[config.mk]
export PLATFORM = asap7
export DESIGN_NAME = irq_ctrl
export DESIGN_NICKNAME = d
export VERILOG_FILES = /design/src/rtl/irq_ctrl.sv
export SDC_FILE = /design/constraint.sdc
export NUM_CORES = 1
export LEC_CHECK = 0
export BUFFER_PORTS_ARGS = -buffer_cell BUFx2_ASAP7_75t_R
export CORE_MARGIN = 1
export CORE_UTILIZATION = 55
export CORNER = BC
export CTS_BUF_LIST = BUFx16f_ASAP7_75t_R
export DETAILED_ROUTE_END_ITERATION = 10
export PLACE_DENSITY = 0.85
export SLEW_MARGIN = 20
export SYNTH_ARGS = -nofsm -noshare
export SYNTH_HDL_FRONTEND = slang
export SYNTH_SLANG_ARGS = --single-unit
export TNS_END_PERCENT = 50
[constraint.sdc]
# times in ps, capacitances in fF
create_clock -name clk -period 290 [get_ports clk]
set_clock_uncertainty 5 [all_clocks]
set_input_delay 29 -clock clk [delete_from_list [all_inputs] [get_ports clk]]
set_output_delay 29 -clock clk [all_outputs]
set_load 1 [all_outputs]
[src/rtl/irq_ctrl.sv]
`default_nettype none
// ============================================================================
// Module   : irq_ctrl
// Purpose  : Fixed-priority interrupt controller with a small bus-mapped
//            register file (PENDING / MASK / STATUS) and an IDLE/REQ/CLR
//            handshake towards the CPU.
// Revision : 1.0 - initial release
// ----------------------------------------------------------------------------
// Ports
//   clk, rst_n        clock (rising edge), asynchronous active-low reset
//   src[NUM_IRQ]      interrupt sources from peripherals
//   src_clr[NUM_IRQ]  one-cycle clear pulse back to the serviced source
//   irq_req, irq_vec  request and winning source index towards the CPU
//   irq_ack           CPU acceptance of irq_req
//   addr, din,
//   wr_en, rd_en      data/IO bus
//   dout, hit         registered read data and its valid flag
// Registers (BASE_ADDR + n)
//   +0 PENDING  read, write-1-to-clear (edge mode only)
//   +1 MASK     read/write
//   +2 STATUS   read-only: bit7 in-service, bits[2:0] irq_vec
// Configuration
//   IRQ_CTRL_EDGE_EN  defined  : PENDING latches rising edges of src
//                     undefined: PENDING follows registered src (level mode)
// ============================================================================
module irq_ctrl #(
  parameter int unsigned NUM_IRQ   = 4,
  parameter logic [7:0]  BASE_ADDR = 8'h10
) (
  input  logic               clk,
  input  logic               rst_n,
  input  logic [NUM_IRQ-1:0] src,
  output logic [NUM_IRQ-1:0] src_clr,
  output logic               irq_req,
  output logic [2:0]         irq_vec,
  input  logic               irq_ack,
  input  logic [7:0]         addr,
  input  logic [7:0]         din,
  input  logic               wr_en,
  input  logic               rd_en,
  output logic [7:0]         dout,
  output logic               hit
);

  localparam logic [7:0] c_addr_pend = BASE_ADDR;
  localparam logic [7:0] c_addr_mask = BASE_ADDR + 8'd1;
  localparam logic [7:0] c_addr_stat = BASE_ADDR + 8'd2;
  // Implemented bit positions; everything above NUM_IRQ stays 0.
  localparam logic [7:0] c_valid     = 8'((9'd1 << NUM_IRQ) - 9'd1);

  typedef enum logic [1:0] {
    IDLE = 2'd0,
    REQ  = 2'd1,
    CLR  = 2'd2
  } state_t;

  state_t     r_state;
  // Kept 8 bits wide so bus reads need no padding; unused bits hold 0.
  logic [7:0] r_pend;
  logic [7:0] r_mask;

  logic [7:0] w_act;
  logic [2:0] w_win;
  logic [7:0] w_vec_oh;
  logic [7:0] w_clr8;
  logic [7:0] w_pend_nxt;
  logic [7:0] w_mask_nxt;
  logic       w_wr_mask;
  logic       w_withdraw;

  assign w_act     = r_pend & r_mask;
  assign w_wr_mask = wr_en && (addr == c_addr_mask);

  // Lowest active index wins.
  always_comb begin
    w_win = 3'd0;
    for (int i = 7; i >= 0; i--) begin
      if (w_act[i]) w_win = 3'(i);
    end
  end

  generate
    for (genvar g = 0; g < 8; g++) begin : g_vec_oh
      assign w_vec_oh[g] = (irq_vec == 3'(g));
    end
  endgenerate

  // Bit being serviced is cleared on the CLR -> IDLE edge.
  assign w_clr8 = (r_state == CLR) ? w_vec_oh : 8'h00;

`ifdef IRQ_CTRL_EDGE_EN
  logic [NUM_IRQ-1:0] r_src_q;
  logic [7:0]         w_rise;
  logic [7:0]         w_w1c;

  assign w_rise = 8'(src & ~r_src_q);
  assign w_w1c  = (wr_en && (addr == c_addr_pend)) ? (din & c_valid) : 8'h00;
  // A new rising edge overrides both W1C and the CLR clear.
  assign w_pend_nxt = (r_pend & ~w_w1c & ~w_clr8) | w_rise;
`else
  // Level mode: PENDING mirrors src one cycle late; W1C is ignored.
  assign w_pend_nxt = 8'(src) & ~w_clr8;
`endif

  assign w_mask_nxt = w_wr_mask ? (din & c_valid) : r_mask;

  // Looking at next-cycle PENDING/MASK lets irq_req drop in the cycle right
  // after the withdrawing write instead of one cycle later.
  assign w_withdraw = ~|(w_pend_nxt & w_mask_nxt & w_vec_oh);

  always_ff @(posedge clk or negedge rst_n) begin
    if (!rst_n) begin
      r_state <= IDLE;
      r_pend  <= 8'h00;
      r_mask  <= 8'h00;
      irq_req <= 1'b0;
      irq_vec <= 3'd0;
      src_clr <= '0;
      dout    <= 8'h00;
      hit     <= 1'b0;
`ifdef IRQ_CTRL_EDGE_EN
      r_src_q <= '0;
`endif
    end else begin
`ifdef IRQ_CTRL_EDGE_EN
      r_src_q <= src;
`endif
      r_pend  <= w_pend_nxt;
      r_mask  <= w_mask_nxt;
      src_clr <= '0;

      case (r_state)
        IDLE: begin
          irq_req <= 1'b0;
          if (|w_act) begin
            r_state <= REQ;
            irq_vec <= w_win;
            irq_req <= 1'b1;
          end
        end
        REQ: begin
          // irq_ack takes precedence over a simultaneous withdrawal.
          if (irq_ack) begin
            r_state <= CLR;
            irq_req <= 1'b0;
            src_clr <= w_vec_oh[NUM_IRQ-1:0];
          end else if (w_withdraw) begin
            r_state <= IDLE;
            irq_req <= 1'b0;
          end
        end
        CLR: begin
          r_state <= IDLE;
          irq_req <= 1'b0;
        end
        default: begin
          r_state <= IDLE;
          irq_req <= 1'b0;
        end
      endcase

      dout <= 8'h00;
      hit  <= 1'b0;
      if (rd_en) begin
        if (addr == c_addr_pend) begin
          dout <= r_pend;
          hit  <= 1'b1;
        end else if (addr == c_addr_mask) begin
          dout <= r_mask;
          hit  <= 1'b1;
        end else if (addr == c_addr_stat) begin
          dout <= {(r_state == CLR), 4'b0000, irq_vec};
          hit  <= 1'b1;
        end
      end
    end
  end

endmodule
`default_nettype wire

======== Yosys cells after proc, flatten, opt, wreduce, memory -nomap -nowiden ========
Index checks and enable logic that the tools add are counted.
storage, ports and cells
  output and inout bits ................... 17
  input port bits ......................... 25
  bits in registers ....................... 35
  word-level logic and storage cells ...... 62
cells by class
  bitwise gates (word level) .............. 5
  reduce and logical (&&, ||, !) cells .... 7
  equal/unequal tests ..................... 14
  multiplexer cells ....................... 28
operators by type and width
  cell                                           number
  two-way mux 8 bit                              6
  bitwise AND 8 bit                              3
  == test 8 x 5 -> 1 bit, second input constant  3
  two-way mux 3 bit                              8
  OR reduction 8 bit                             2
  == test 3 bit, second input constant           4
  bitwise AND 4 x 8 -> 8 bit                     1
  two-way mux 4 bit                              2
  NOT 8 bit                                      1
  two-way mux 1 bit                              7
  == test 3 x 2 -> 1 bit, second input constant  2
  two-way mux 2 bit                              3
  case mux 2 bit (2 select lines)                1
  AND reduction 2 bit                            2
  == test 3 x 1 -> 1 bit, second input constant  1
  zero test 3 bit                                1
  != test 3 bit, second input constant           1
  == test 2 x 1 -> 1 bit, second input constant  1
  == test 2 bit, second input constant           1
  zero test 2 bit                                1
  != test 2 bit, second input constant           1
  case mux 1 bit (2 select lines)                1
  logical AND 1 bit                              1

======== Depth between registers and ports, before layout ========
Gate-level depths: netlist of run 1.
  depth in word-level cells ............... 10
  mapped depth ............................ 7
  depth with buffers taken out ............ 6

======== Worst setup path after synthesis of run 1 ========
No wires, ideal clock.
  kind .................................... reg2reg
  start point ............................. register r_state[0]
  end point ............................... register irq_req
  cell stages (with the launch flop) ...... 7
  period minus slack after synthesis ...... 188.4 ps
  arrival time ............................ 168.8 ps
  required time ........................... 270.4 ps
  path buffers ............................ 0
  path slack .............................. 101.6 ps
  setup time .............................. 14.6 ps
  cell sequence ........................... DFFASRHQNx1 > INVx1 > OA211x2 > AO32x1 > OR4x1 > NAND3x1 > OA21x2
between the ends
  longest elaborated chain between the ends .. 8
  elaborated cells on any way between the ends .. 11
  classes of those cells .................. eq/ne: 3; mux: 2; bitwise: 4; reduce/logical: 2
RTL lines
  item                            line  source
  start: declaration              57    state_t r_state;
  start signal: assignment        113   r_state <= IDLE;
  start signal: assignment        136   r_state <= REQ;
  start signal: assignment        144   r_state <= CLR;
  == test 2 bit                   89    assign w_clr8 = (r_state == CLR) ? w_vec_oh : 8'h00;
  two-way mux 8 bit               89
  NOT 8 bit                       102   assign w_pend_nxt = 8'(src) & ~w_clr8;
  bitwise AND 4 x 8 -> 8 bit      102
  bitwise AND 8 bit (2 in a row)  109   assign w_withdraw = ~|(w_pend_nxt & w_mask_nxt & w_vec_oh);
  OR reduction 8 bit              109
  != test 3 bit (no line)         --
  end signal: assignment          116   irq_req <= 1'b0;
  end signal: assignment          134   irq_req <= 1'b0;
  end signal: assignment          138   irq_req <= 1'b1;
  end: declaration                34    output logic irq_req,
Several ways; a longest one is shown, not always the timed one.
A chain may end at the register's enable or synchronous reset.

======== Worst setup path after layout of run 1 ========
  start point ............................. register irq_vec[1]
  end point ............................... register irq_req
between the ends
  longest elaborated chain between the ends .. 8
  elaborated cells on any way between the ends .. 15
  classes of those cells .................. eq/ne: 8; mux: 1; bitwise: 4; reduce/logical: 2
RTL lines
  item                                            line  source
  start: declaration                              35    output logic [2:0] irq_vec,
  start signal: assignment                        137   irq_vec <= w_win;
  == test 3 x 1 -> 1 bit (tied with other cells)  84    assign w_vec_oh[g] = (irq_vec == 3'(g));
  two-way mux 8 bit                               89
  NOT 8 bit                                       102
  bitwise AND 4 x 8 -> 8 bit                      102
  bitwise AND 8 bit                               109
  bitwise AND 8 bit (*)                           109
  OR reduction 8 bit (*)                          109
  != test 3 bit (no line) (*)                     --
Mark *: on every way between the ends. The rest lies on a longest branch, timed or not.

==> results.ini, run 1 <==
[floorplan]
die-area_um2=59.3
ios=42
die_w_um=7.70
coreArea_um2=30.6
initial_core_util=0.583
die_h_um=7.70
core.rowCount=20

[clock_network]
hold_buffers=0
clk_pin_slew_ps=9
clkLatencyLatePin_ps=29
cts.repair.resized=0
htree_levels=1
cts_buffer_depth=2
cts.sinks=23
cts_tree=done
numCtsBuffers=3
post-cts-setup-buffer-count=0
cts_root_buf=BUFx16f

[timing]
fin_crit_ps=229
period_share=0.789
slew_headroom=0.760
fin_setup_tns_ps=0
rsz0062_at_grt=no
setup_viol=0
worst_pin_slew_ps=76.9
finalMaxSlewViolations=0
max_freq_mhz=4370
hold_viol=0
hold_slack_ps=3.57

[routing]
remaining_drc_errors=0
wirelength_um=362
wire_per_inst_um=1.61
route.m4.wl_um=45
drt_first_pass_iters=2
drt-m2-wl_um=102
m3_wirelength_um=181
top_layer_used=M5
vias=1377
drt-initial-drc-count=27
vias_per_cell=6.12
postRouteAntennaNets=0

[power_and_ir_drop]
vdd.ir_drop.worst_mv=9.61
p_leak_uw=0.0111
p_per_area_nw_per_um2=14000

[logic_synthesis]
yosysWarnings=1
yosysUniqueCellTypes=26
synthCells=131
synth.cell_area_um2=17.9
yosys.area.top_type=DFFASRHQNx1
seq_area_frac_synth=0.488
ys_top_cells_by_area=DFFASRHQNx1 49%, INVx1 5.6%, AND2x2 5.4%
synth_flop_cell=DFFASRHQNx1
ys_seq_elements=23
avgSynthCellArea_um2=0.136
synth_top_area_share=0.488
synthArstFlopShare=1.00
ys_top_cells_by_count=23 x DFFASRHQNx1, 23 x INVx1, 11 x AND2x2, 9 x OA21x2, 8 x AND3x1

[setup_path]
critPathArrivalTime_ps=239
slowest_stage=DFFASRHQNx1
critPathRequiredTime_ps=301
critPathBufInv=0
timing.rr.start=irq_vec[1]
cp-start-kind=register
cp_max_fo=12
worstSetupPathType=reg -> reg
r2r-end=irq_req
cpLargestDelayFamily=compound AO/OA/AOI/OAI gates
critPathCaptureType=register
worst_r2r_path_depth=6
slowest_delay_ps=71
crit_chain=NOR2x1 -> OA211x2 -> AO32x1 -> OR4x1 -> NAND3x1 -> OA21x2
reg2reg_setup_slack_ps=61

[run]
cap_violations=0

[final_layout]
stdcell_count=225
nets=211
drive_gt1_frac=0.362
post-route-util=0.748
antenna_cells=0
syn_to_final_growth_pct=28.2

[status]
outcome=complete, no violations

[place]
portBuffers=33
dp_cells=221
gp_congestion=0.469
dp_hpwl_um=277

[hold_path]
hp-class=in -> async

[global_routing]
grt_pass1_vias=1351
grt_max_degree=24
grt_overflow=0
grt_util_all_layers=0.0785
grt_pass1_wl_um=589

## logic make-up after synthesis
group           after synthesis  synth area share
simple gates                 43             0.226
buf+inv                      35             0.105
compound gates               28             0.176
other cells                   2           0.00490
flops                        23             0.488
## worst max path at each step
stage,from,to,slack [ps],cells after the start
after floorplan,r_state[0],irq_req,102,6
after global placement,irq_vec[1],irq_req,70,6
after detailed placement,irq_vec[1],irq_req,68,6
after CTS,irq_vec[1],irq_req,63,6
after global routing,irq_vec[1],irq_req,56,6
final,irq_vec[1],irq_req,61,6
## through the flow
step           setup slack, ps  instance area [um2]  total power [uW]
3_5_place_dp              67.6                 21.9               180
4_1_cts                   62.7                 22.9               321
2_1_floorplan              102                 19.0               163
5_1_grt                   56.2                 22.9               329
3_3_place_gp              70.0                 21.9               178
6_report                  61.3                 22.9               321
## state kept, by name (all words and copies together), names as in the netlist
name	count
r_pend	4
irq_vec	2
irq_req	1
hit	1
src_clr	4
r_state	2
dout	5
r_mask	4
## report_power, final
part / switching (uW) / leakage [uW] / internal, uW
sequential: 19.5 / 0.00241 / 89.8
clock: 44.3 / 0.00101 / 95.6
combinational: 37.5 / 0.00765 / 34.2
total: 101 / 0.0111 / 220
## layout by cell type, fill, tap and decap left out, types with 7 or more instances in the layout
master / synthesis / routed
DFFASRHQNx1: 23 / 23
AO21x1: 7 / 7
OA21x2: 9 / 9
BUFx2: 6 / 33
INVx1: 23 / 23
AND2x2: 11 / 11
AND3x1: 8 / 8
NAND2x1: 7 / 7
TIEHIx1: 1 / 23
## layout make-up
class                           count  area (um2)
Clock inverter                      1      0.0583
Multi-Input combinational cell     71        7.17
Sequential cell                    23        8.72
Tap cell                           40        1.17
Timing Repair Buffer               33        2.41
Clock buffer                        3       0.962
Inverter                           27        1.24
Tie cell                           27        1.18
Fill cell                         182        7.71
## layer usage
layer  vias to the layer above  global-route usage
M1                         512                   -
M2                         718               0.148
M3                         117               0.169
M4                          30              0.0163
M5                           0              0.0491
M6                           0                   0
M7                           -                   0
(Power assumes the default switching activity.)
==> inputs of run 2 (changes only) <==
ABC_AREA = 1   (was default)
CORE_UTILIZATION = 53   (was 55)
PLACE_DENSITY = 0.81   (was 0.85)
clock period = 234 ps   (was 290 ps; I/O delays follow)
==> run 2 against run 1 <==
Compared with the run above:
- the run now ends with negative hold slack unresolved
- sequential power increased by 11%
- hold slack got worse by 4.1 ps
- die area rose by 12%
- cell count grew 12%
- non-clock buffer count did not move
- via count shrank 3.1%
- count of clock-buffer cells in the layout is the same
- critical path type unchanged
- largest cell class unchanged
- largest power group unchanged
- highest routed layer unchanged
==> results.ini, run 2 <==
[logic_synthesis]
synthXorXnorAreaFrac=0  ; unchanged
synth_flop_cell=DFFASRHQNx1
synthArstFlopShare=1.00  ; unchanged
ys_top_cells_by_area=DFFASRHQNx1 44%, INVx1 7.2%, NAND2x1 5.3%
synthAdderAreaFrac=0  ; unchanged
synth.cell_area_um2=19.9  ; +12%
yosys.area.top_type=DFFASRHQNx1
ys_top_cells_by_count=33 x INVx1, 23 x DFFASRHQNx1, 12 x NAND2x1, 10 x AND3x1, 9 x OA21x2
yosys.area_share.simple=0.286  ; +0.0597
seq_area_frac_synth=0.437  ; -0.0510
synth_top_area_share=0.437  ; -0.0510
ys_seq_elements=23  ; unchanged
yosysMostFrequentCell=INVx1
synth_compound_gate_area_share=0.144  ; -0.0315
yosysUniqueCellTypes=28  ; +7.7%
synth_comb_area_leader=simple AND/OR/NAND/NOR gates
avgSynthCellArea_um2=0.130  ; -4.4%
synthCells=153  ; +17%
yosysWarnings=1  ; unchanged

[run]
cap_violations=0  ; unchanged

[global_routing]
grt_use_m2=0.114  ; -0.0339
grt_util_all_layers=0.0666  ; -0.0118
busiest_layer=M3
grt_pass1_wl_um=553  ; -6.1%
grt_max_degree=24  ; unchanged
grt_pass1_vias=1350  ; -0.074%
m4_usage=0.0256  ; +0.00934
gr-usage-m3=0.146  ; -0.0230
grt_overflow=0  ; unchanged

[place]
dp_worst_setup_slack_ps=41.6  ; -25.9 ps
portBuffers=33  ; unchanged
dp_hpwl_um=282  ; +1.7%
dp_cells=247  ; +12%
gp_congestion=0.458  ; -2.3%

[setup_path]
crit_chain=INVx3 -> OR4x1 -> AOI21x1 -> NOR2x1 -> AOI21x1 -> NAND2x1 -> NAND2x2
worstSetupPathType=reg -> reg
cp-start-kind=register
slowest_delay_ps=66  ; -5 ps
slowest_stage=DFFASRHQNx1
cp_max_fo=8  ; -4
critPathBufInv=1  ; +1
critPathArrivalTime_ps=204  ; -36 ps
critPathCaptureType=register
path_common_cell=AOI21x1
cpLargestDelayFamily=flip-flops
critPathRequiredTime_ps=244  ; -57 ps

[final_layout]
final_cell_mix=33 x INVx1, 33 x BUFx2, 23 x DFFASRHQNx1, 23 x TIEHIx1, 12 x NAND2x1
stdcell_count=251  ; +12%
drive_gt1_frac=0.338  ; -0.0240
largest_reg_flops=5  ; unchanged
syn_to_final_growth_pct=25.5
antenna_cells=0  ; unchanged
num-fill-cells=209  ; +15%
top_register=dout
nets=233  ; +10%

[power_and_ir_drop]
comb_power_share=0.213  ; -0.010
switching_share=0.315  ; about the same
p_seq_frac=0.323  ; -0.018
internal-power_uw=255  ; +16%
p_sw_uw=118  ; +16%
p_per_area_nw_per_um2=14900  ; +6.3%
p_leak_uw=0.0122  ; +9.9%
clkPwrFrac=0.464  ; +0.028
vdd.ir_drop.worst_mv=6.65  ; -31%

[timing]
max_freq_mhz=5160  ; +18%
setup_viol=0  ; unchanged
timing.final.ws_setup_ps=40.1  ; -21.2 ps
hold_viol=1  ; +1
rsz0062_at_grt=no
worst_pin_slew_ps=73.0  ; -3.86 ps
hold_slack_ps=-0.489  ; -4.06 ps
slew_headroom=0.772  ; +0.0121
period_share=0.828  ; +0.0398
fin_setup_tns_ps=0  ; unchanged
finalMaxSlewViolations=0  ; unchanged
fin_crit_ps=194  ; -34.8 ps

[status]
outcome=finished, violations left
violations=negative hold slack

[clock_network]
cts.sinks=23  ; unchanged
hold_buffers=0  ; unchanged
cts_tree=done
clkLatencyLatePin_ps=29  ; about the same
htree_levels=1  ; unchanged
cts_buffer_depth=2  ; unchanged
clk_pin_slew_ps=8  ; about the same
cts.repair.resized=0  ; unchanged
cts_root_buf=BUFx16f
numCtsBuffers=3  ; unchanged
post-cts-setup-buffer-count=0  ; unchanged

[routing]
remaining_drc_errors=0  ; unchanged
wire_per_inst_um=1.32  ; -18%
postRouteAntennaNets=0  ; unchanged
drt_first_pass_iters=2  ; unchanged
vias=1335  ; -3.1%
drt-initial-drc-count=30  ; +11%
vias_per_cell=5.32  ; -13%
wirelength_um=331  ; -8.6%

[hold_path]
hp-class=in -> async

[floorplan]
die-area_um2=66.2  ; +12%
coreArea_um2=36.2  ; +18%
die_h_um=8.13  ; +5.7%
initial_core_util=0.550  ; -0.0330
ios=42  ; unchanged
die_w_um=8.13  ; +5.7%
core.rowCount=22  ; +10%

-- run 2: changes by cell type in the layout (fill, tap and decap cells not counted), moves of 4 or more --
cell and delta:
AND2x2 -7, AND5x1 -5, AOI21x1 +5, INVx1 +10
NAND2x1 +5, NAND2x2 +4, NOR2x2 +6, OAI21x1 +4
-- run 2: through the flow --
step / utilization / area (um2) / total power (uW)
3_5_place_dp: 0.663 / 24.0 / 201
2_1_floorplan: - / 21.0 / 185
3_3_place_gp: 0.663 / 24.0 / 200
6_report: 0.691 / 25.0 / 373
4_1_cts: 0.691 / 25.0 / 375
5_1_grt: 0.691 / 25.0 / 385
-- run 2: path summary, 6_finish.rpt --
| check | depth (start not counted) | slack (ps) | startpoint | to |
|---|---|---|---|---|
| max in group asynchronous | 1 | 209 | rst_n | src_clr[1] |
| min | 1 | -0.5 | rst_n | irq_req |
| min in group clk | 2 | 1 | src[3] | r_pend[3] |
| max reg2reg | 7 | 40 | irq_vec[0] | irq_req |
| min reg2reg | 2 | 44 | r_pend[1] | dout[1] |
| max | 7 | 40 | irq_vec[0] | irq_req |
-- run 2: kinds of logic after synthesis --
family / Yosys count
AND/OR/NAND/NOR: 54
buffers and inverters: 47
flip-flops: 23
other: 2
AO/OA/AOI/OAI: 27
-- run 2: routing by layer --
layer	vias up	wire [um]
M1	545	-
M2	692	98
M3	76	174
M4	22	34
M5	0	24
M6	0	0
M7	-	0
-- run 2: layout make-up --
type | instances | area (um2) | share of cell area
clock buffers | 3 | 0.962 | 0.0384
clock inverters | 1 | 0.0583 | 0.00233
inverters | 39 | 1.85 | 0.0740
multi-input cells | 81 | 8.57 | 0.342
flip-flops and latches | 23 | 8.72 | 0.348
well taps | 44 | 1.28 | 0.0513
tie cells | 27 | 1.18 | 0.0472
repair buffers | 33 | 2.41 | 0.0961
-- run 2: power groups by stage --
stage / Sequential [uW] / Combinational (uW) / Clock (uW)
floorplan: 112 / 73.2 / 0
global placement: 122 / 77.9 / 0
detailed placement: 122 / 79.2 / 0
CTS: 121 / 79.7 / 175
global route: 121 / 83.8 / 180
finish: 121 / 79.5 / 173
==> inputs of run 3 (changes only) <==
CORE_UTILIZATION = 48   (was 53)
PLACE_DENSITY = 0.77   (was 0.81)
clock period = 170 ps   (was 234 ps; I/O delays follow)
==> run 3 against run 2 <==
Compared with the run above:
- the run ends with negative setup slack unresolved
- critical endpoint unchanged
- fmax up 10%
- count of clock-buffer cells in the layout did not move
- critical path depth stayed put
- hold slack improved by 1.3 ps
- via count is 1.7% higher
- die area is 7.8% higher
- sequential cell count stayed put
- non-clock buffer count increased by 16
==> results.ini, run 3 (synthesis gave the netlist of run 2 again) <==
[status]
outcome=finished, violations left
violations=negative setup slack

[global_routing]
grt_max_degree=24  ; unchanged
grt_pass1_wl_um=563  ; +1.8%
grt_util_all_layers=0.0634  ; -0.00320
grt_pass1_vias=1411  ; +4.5%
grt_overflow=0  ; unchanged

[routing]
drt-m2-wl_um=105  ; +7.1%
vias_per_cell=5.05  ; -5.1%
postRouteAntennaNets=0  ; unchanged
m3_wirelength_um=176  ; +1.1%
route.m4.wl_um=35  ; +2.9%
wirelength_um=334  ; +0.91%
vias=1358  ; +1.7%
wire_per_inst_um=1.24  ; -5.8%
drt_first_pass_iters=3  ; +1
drt-initial-drc-count=28  ; -6.7%
remaining_drc_errors=0  ; unchanged

[setup_path]
cp_max_fo=6  ; -2
critPathCaptureType=register
reg2reg_setup_slack_ps=-6  ; -46 ps
critPathArrivalTime_ps=185  ; -18 ps
cp-start-kind=register
worstSetupPathType=reg -> reg
critPathRequiredTime_ps=180  ; -64 ps

[timing]
slew_headroom=0.780  ; +0.00788
period_share=1.03  ; +0.204
finalMaxSlewViolations=0  ; unchanged
worst_pin_slew_ps=70.5  ; -2.52 ps
timing.final.ws_setup_ps=-5.56  ; -45.7 ps
setup_viol=2  ; +2
max_freq_mhz=5700  ; +10%
fin_crit_ps=176  ; -18.3 ps
rsz0062_at_grt=yes
hold_viol=0  ; -1

[clock_network]
clk_pin_slew_ps=8  ; about the same
cts_tree=done
cts_buffer_depth=2  ; unchanged
numCtsBuffers=3  ; unchanged
cts.sinks=23  ; unchanged
htree_levels=1  ; unchanged
cts_root_buf=BUFx16f
clkLatencyLatePin_ps=28  ; about the same

[power_and_ir_drop]
p_per_area_nw_per_um2=20500  ; +37%
vdd.ir_drop.worst_mv=7.07  ; +6.3%
p_leak_uw=0.0135  ; +11%

[final_layout]
largest_reg_flops=5  ; unchanged
final_common_cell=BUFx2
stdcell_count=269  ; +7.2%
final_cell_mix=39 x BUFx2, 34 x INVx1, 23 x DFFASRHQNx1, 23 x TIEHIx1, 12 x NAND2x1
antenna_cells=0  ; unchanged
syn_to_final_growth_pct=32.6
final_area_um2=26.4  ; +5.6%
top_register=dout
nets=249  ; +6.9%
drive_gt1_frac=0.386  ; +0.0475

[floorplan]
die_h_um=8.45  ; +3.8%
ios=42  ; unchanged
core.rowCount=23  ; +4.5%
coreArea_um2=39.6  ; +9.2%
initial_core_util=0.504  ; -0.0462
die_w_um=8.45  ; +3.8%
die-area_um2=71.3  ; +7.8%

[hold_path]
hp-class=in -> reg

[place]
dpl_cell_area_um2=24.9  ; +3.5%
gp_congestion=0.484  ; +5.8%
dp_hpwl_um=281  ; -0.36%
portBuffers=33  ; unchanged
dp_cells=258  ; +4.5%

[run]
cap_violations=0  ; unchanged

-- run 3: final cells by class --
cell class | count | area (um2)
tap | 46 | 1.34
sequential | 23 | 8.72
clock buffer | 3 | 0.962
timing repair buffer | 49 | 3.72
multi-input combinational | 81 | 8.63
clock inverter | 1 | 0.0437
tie | 27 | 1.18
fill | 220 | 13.1
inverter | 39 | 1.85
-- run 3: worst paths after layout --
check | from | endpoint | cells after the start
hold / removal | irq_ack | r_state[1] | 2
setup reg to reg | r_state[1] | irq_req | 7
setup / recovery | r_state[1] | irq_req | 7
min in group asynchronous | rst_n | irq_req | 2
hold reg to reg | irq_req | irq_req | 3
max in group asynchronous | rst_n | hit | 2
-- run 3: routing by layer --
layer | up-vias | share of wire | global-route usage
M7 | - | 0 | 0
M6 | 0 | 0 | 0
M5 | 0 | 0.054 | 0.0284
M4 | 18 | 0.10 | 0.0222
M3 | 61 | 0.53 | 0.141
M2 | 702 | 0.31 | 0.117
M1 | 577 | - | -
-- run 3: stage by stage --
step	hold slack, ps	worst slack, ps	utilization	setup TNS, ps	total power [uW]
after floorplan	-4.90	0.244	-	0	255
final	0.849	-5.56	0.668	-7.46	541
after CTS	1.55	-3.26	0.668	-3.26	543
after global routing	1.17	-11.3	0.668	-18.3	557
after global placement	23.1	-8.51	0.628	-12.9	302
after detailed placement	24.0	-9.86	0.628	-15.5	303
-- run 3: what timing repair did --
action,in CTS,in global routing
endpoints found under the setup margin,2,2
setup buffers,1,0
resized for setup,1,0
hold endpoints to repair,28,0
pin swaps,2,0
hold buffers,6,0
-- run 3: worst max-delay path, stage by stage (launching register included) --
cell and delay [ps]:
DFFASRHQNx1 52, NOR2x2 18, OR4x2 32, AOI21x1 11, NOR2x1 11, AOI21x1 12
NAND2x1 11, NAND2x2 8
-- run 3: power by group --
part	internal, uW	switching (uW)	total [uW]
clock network	163	73.3	236
registers	145	15.5	161
logic	66.5	78.1	145
total	375	167	541
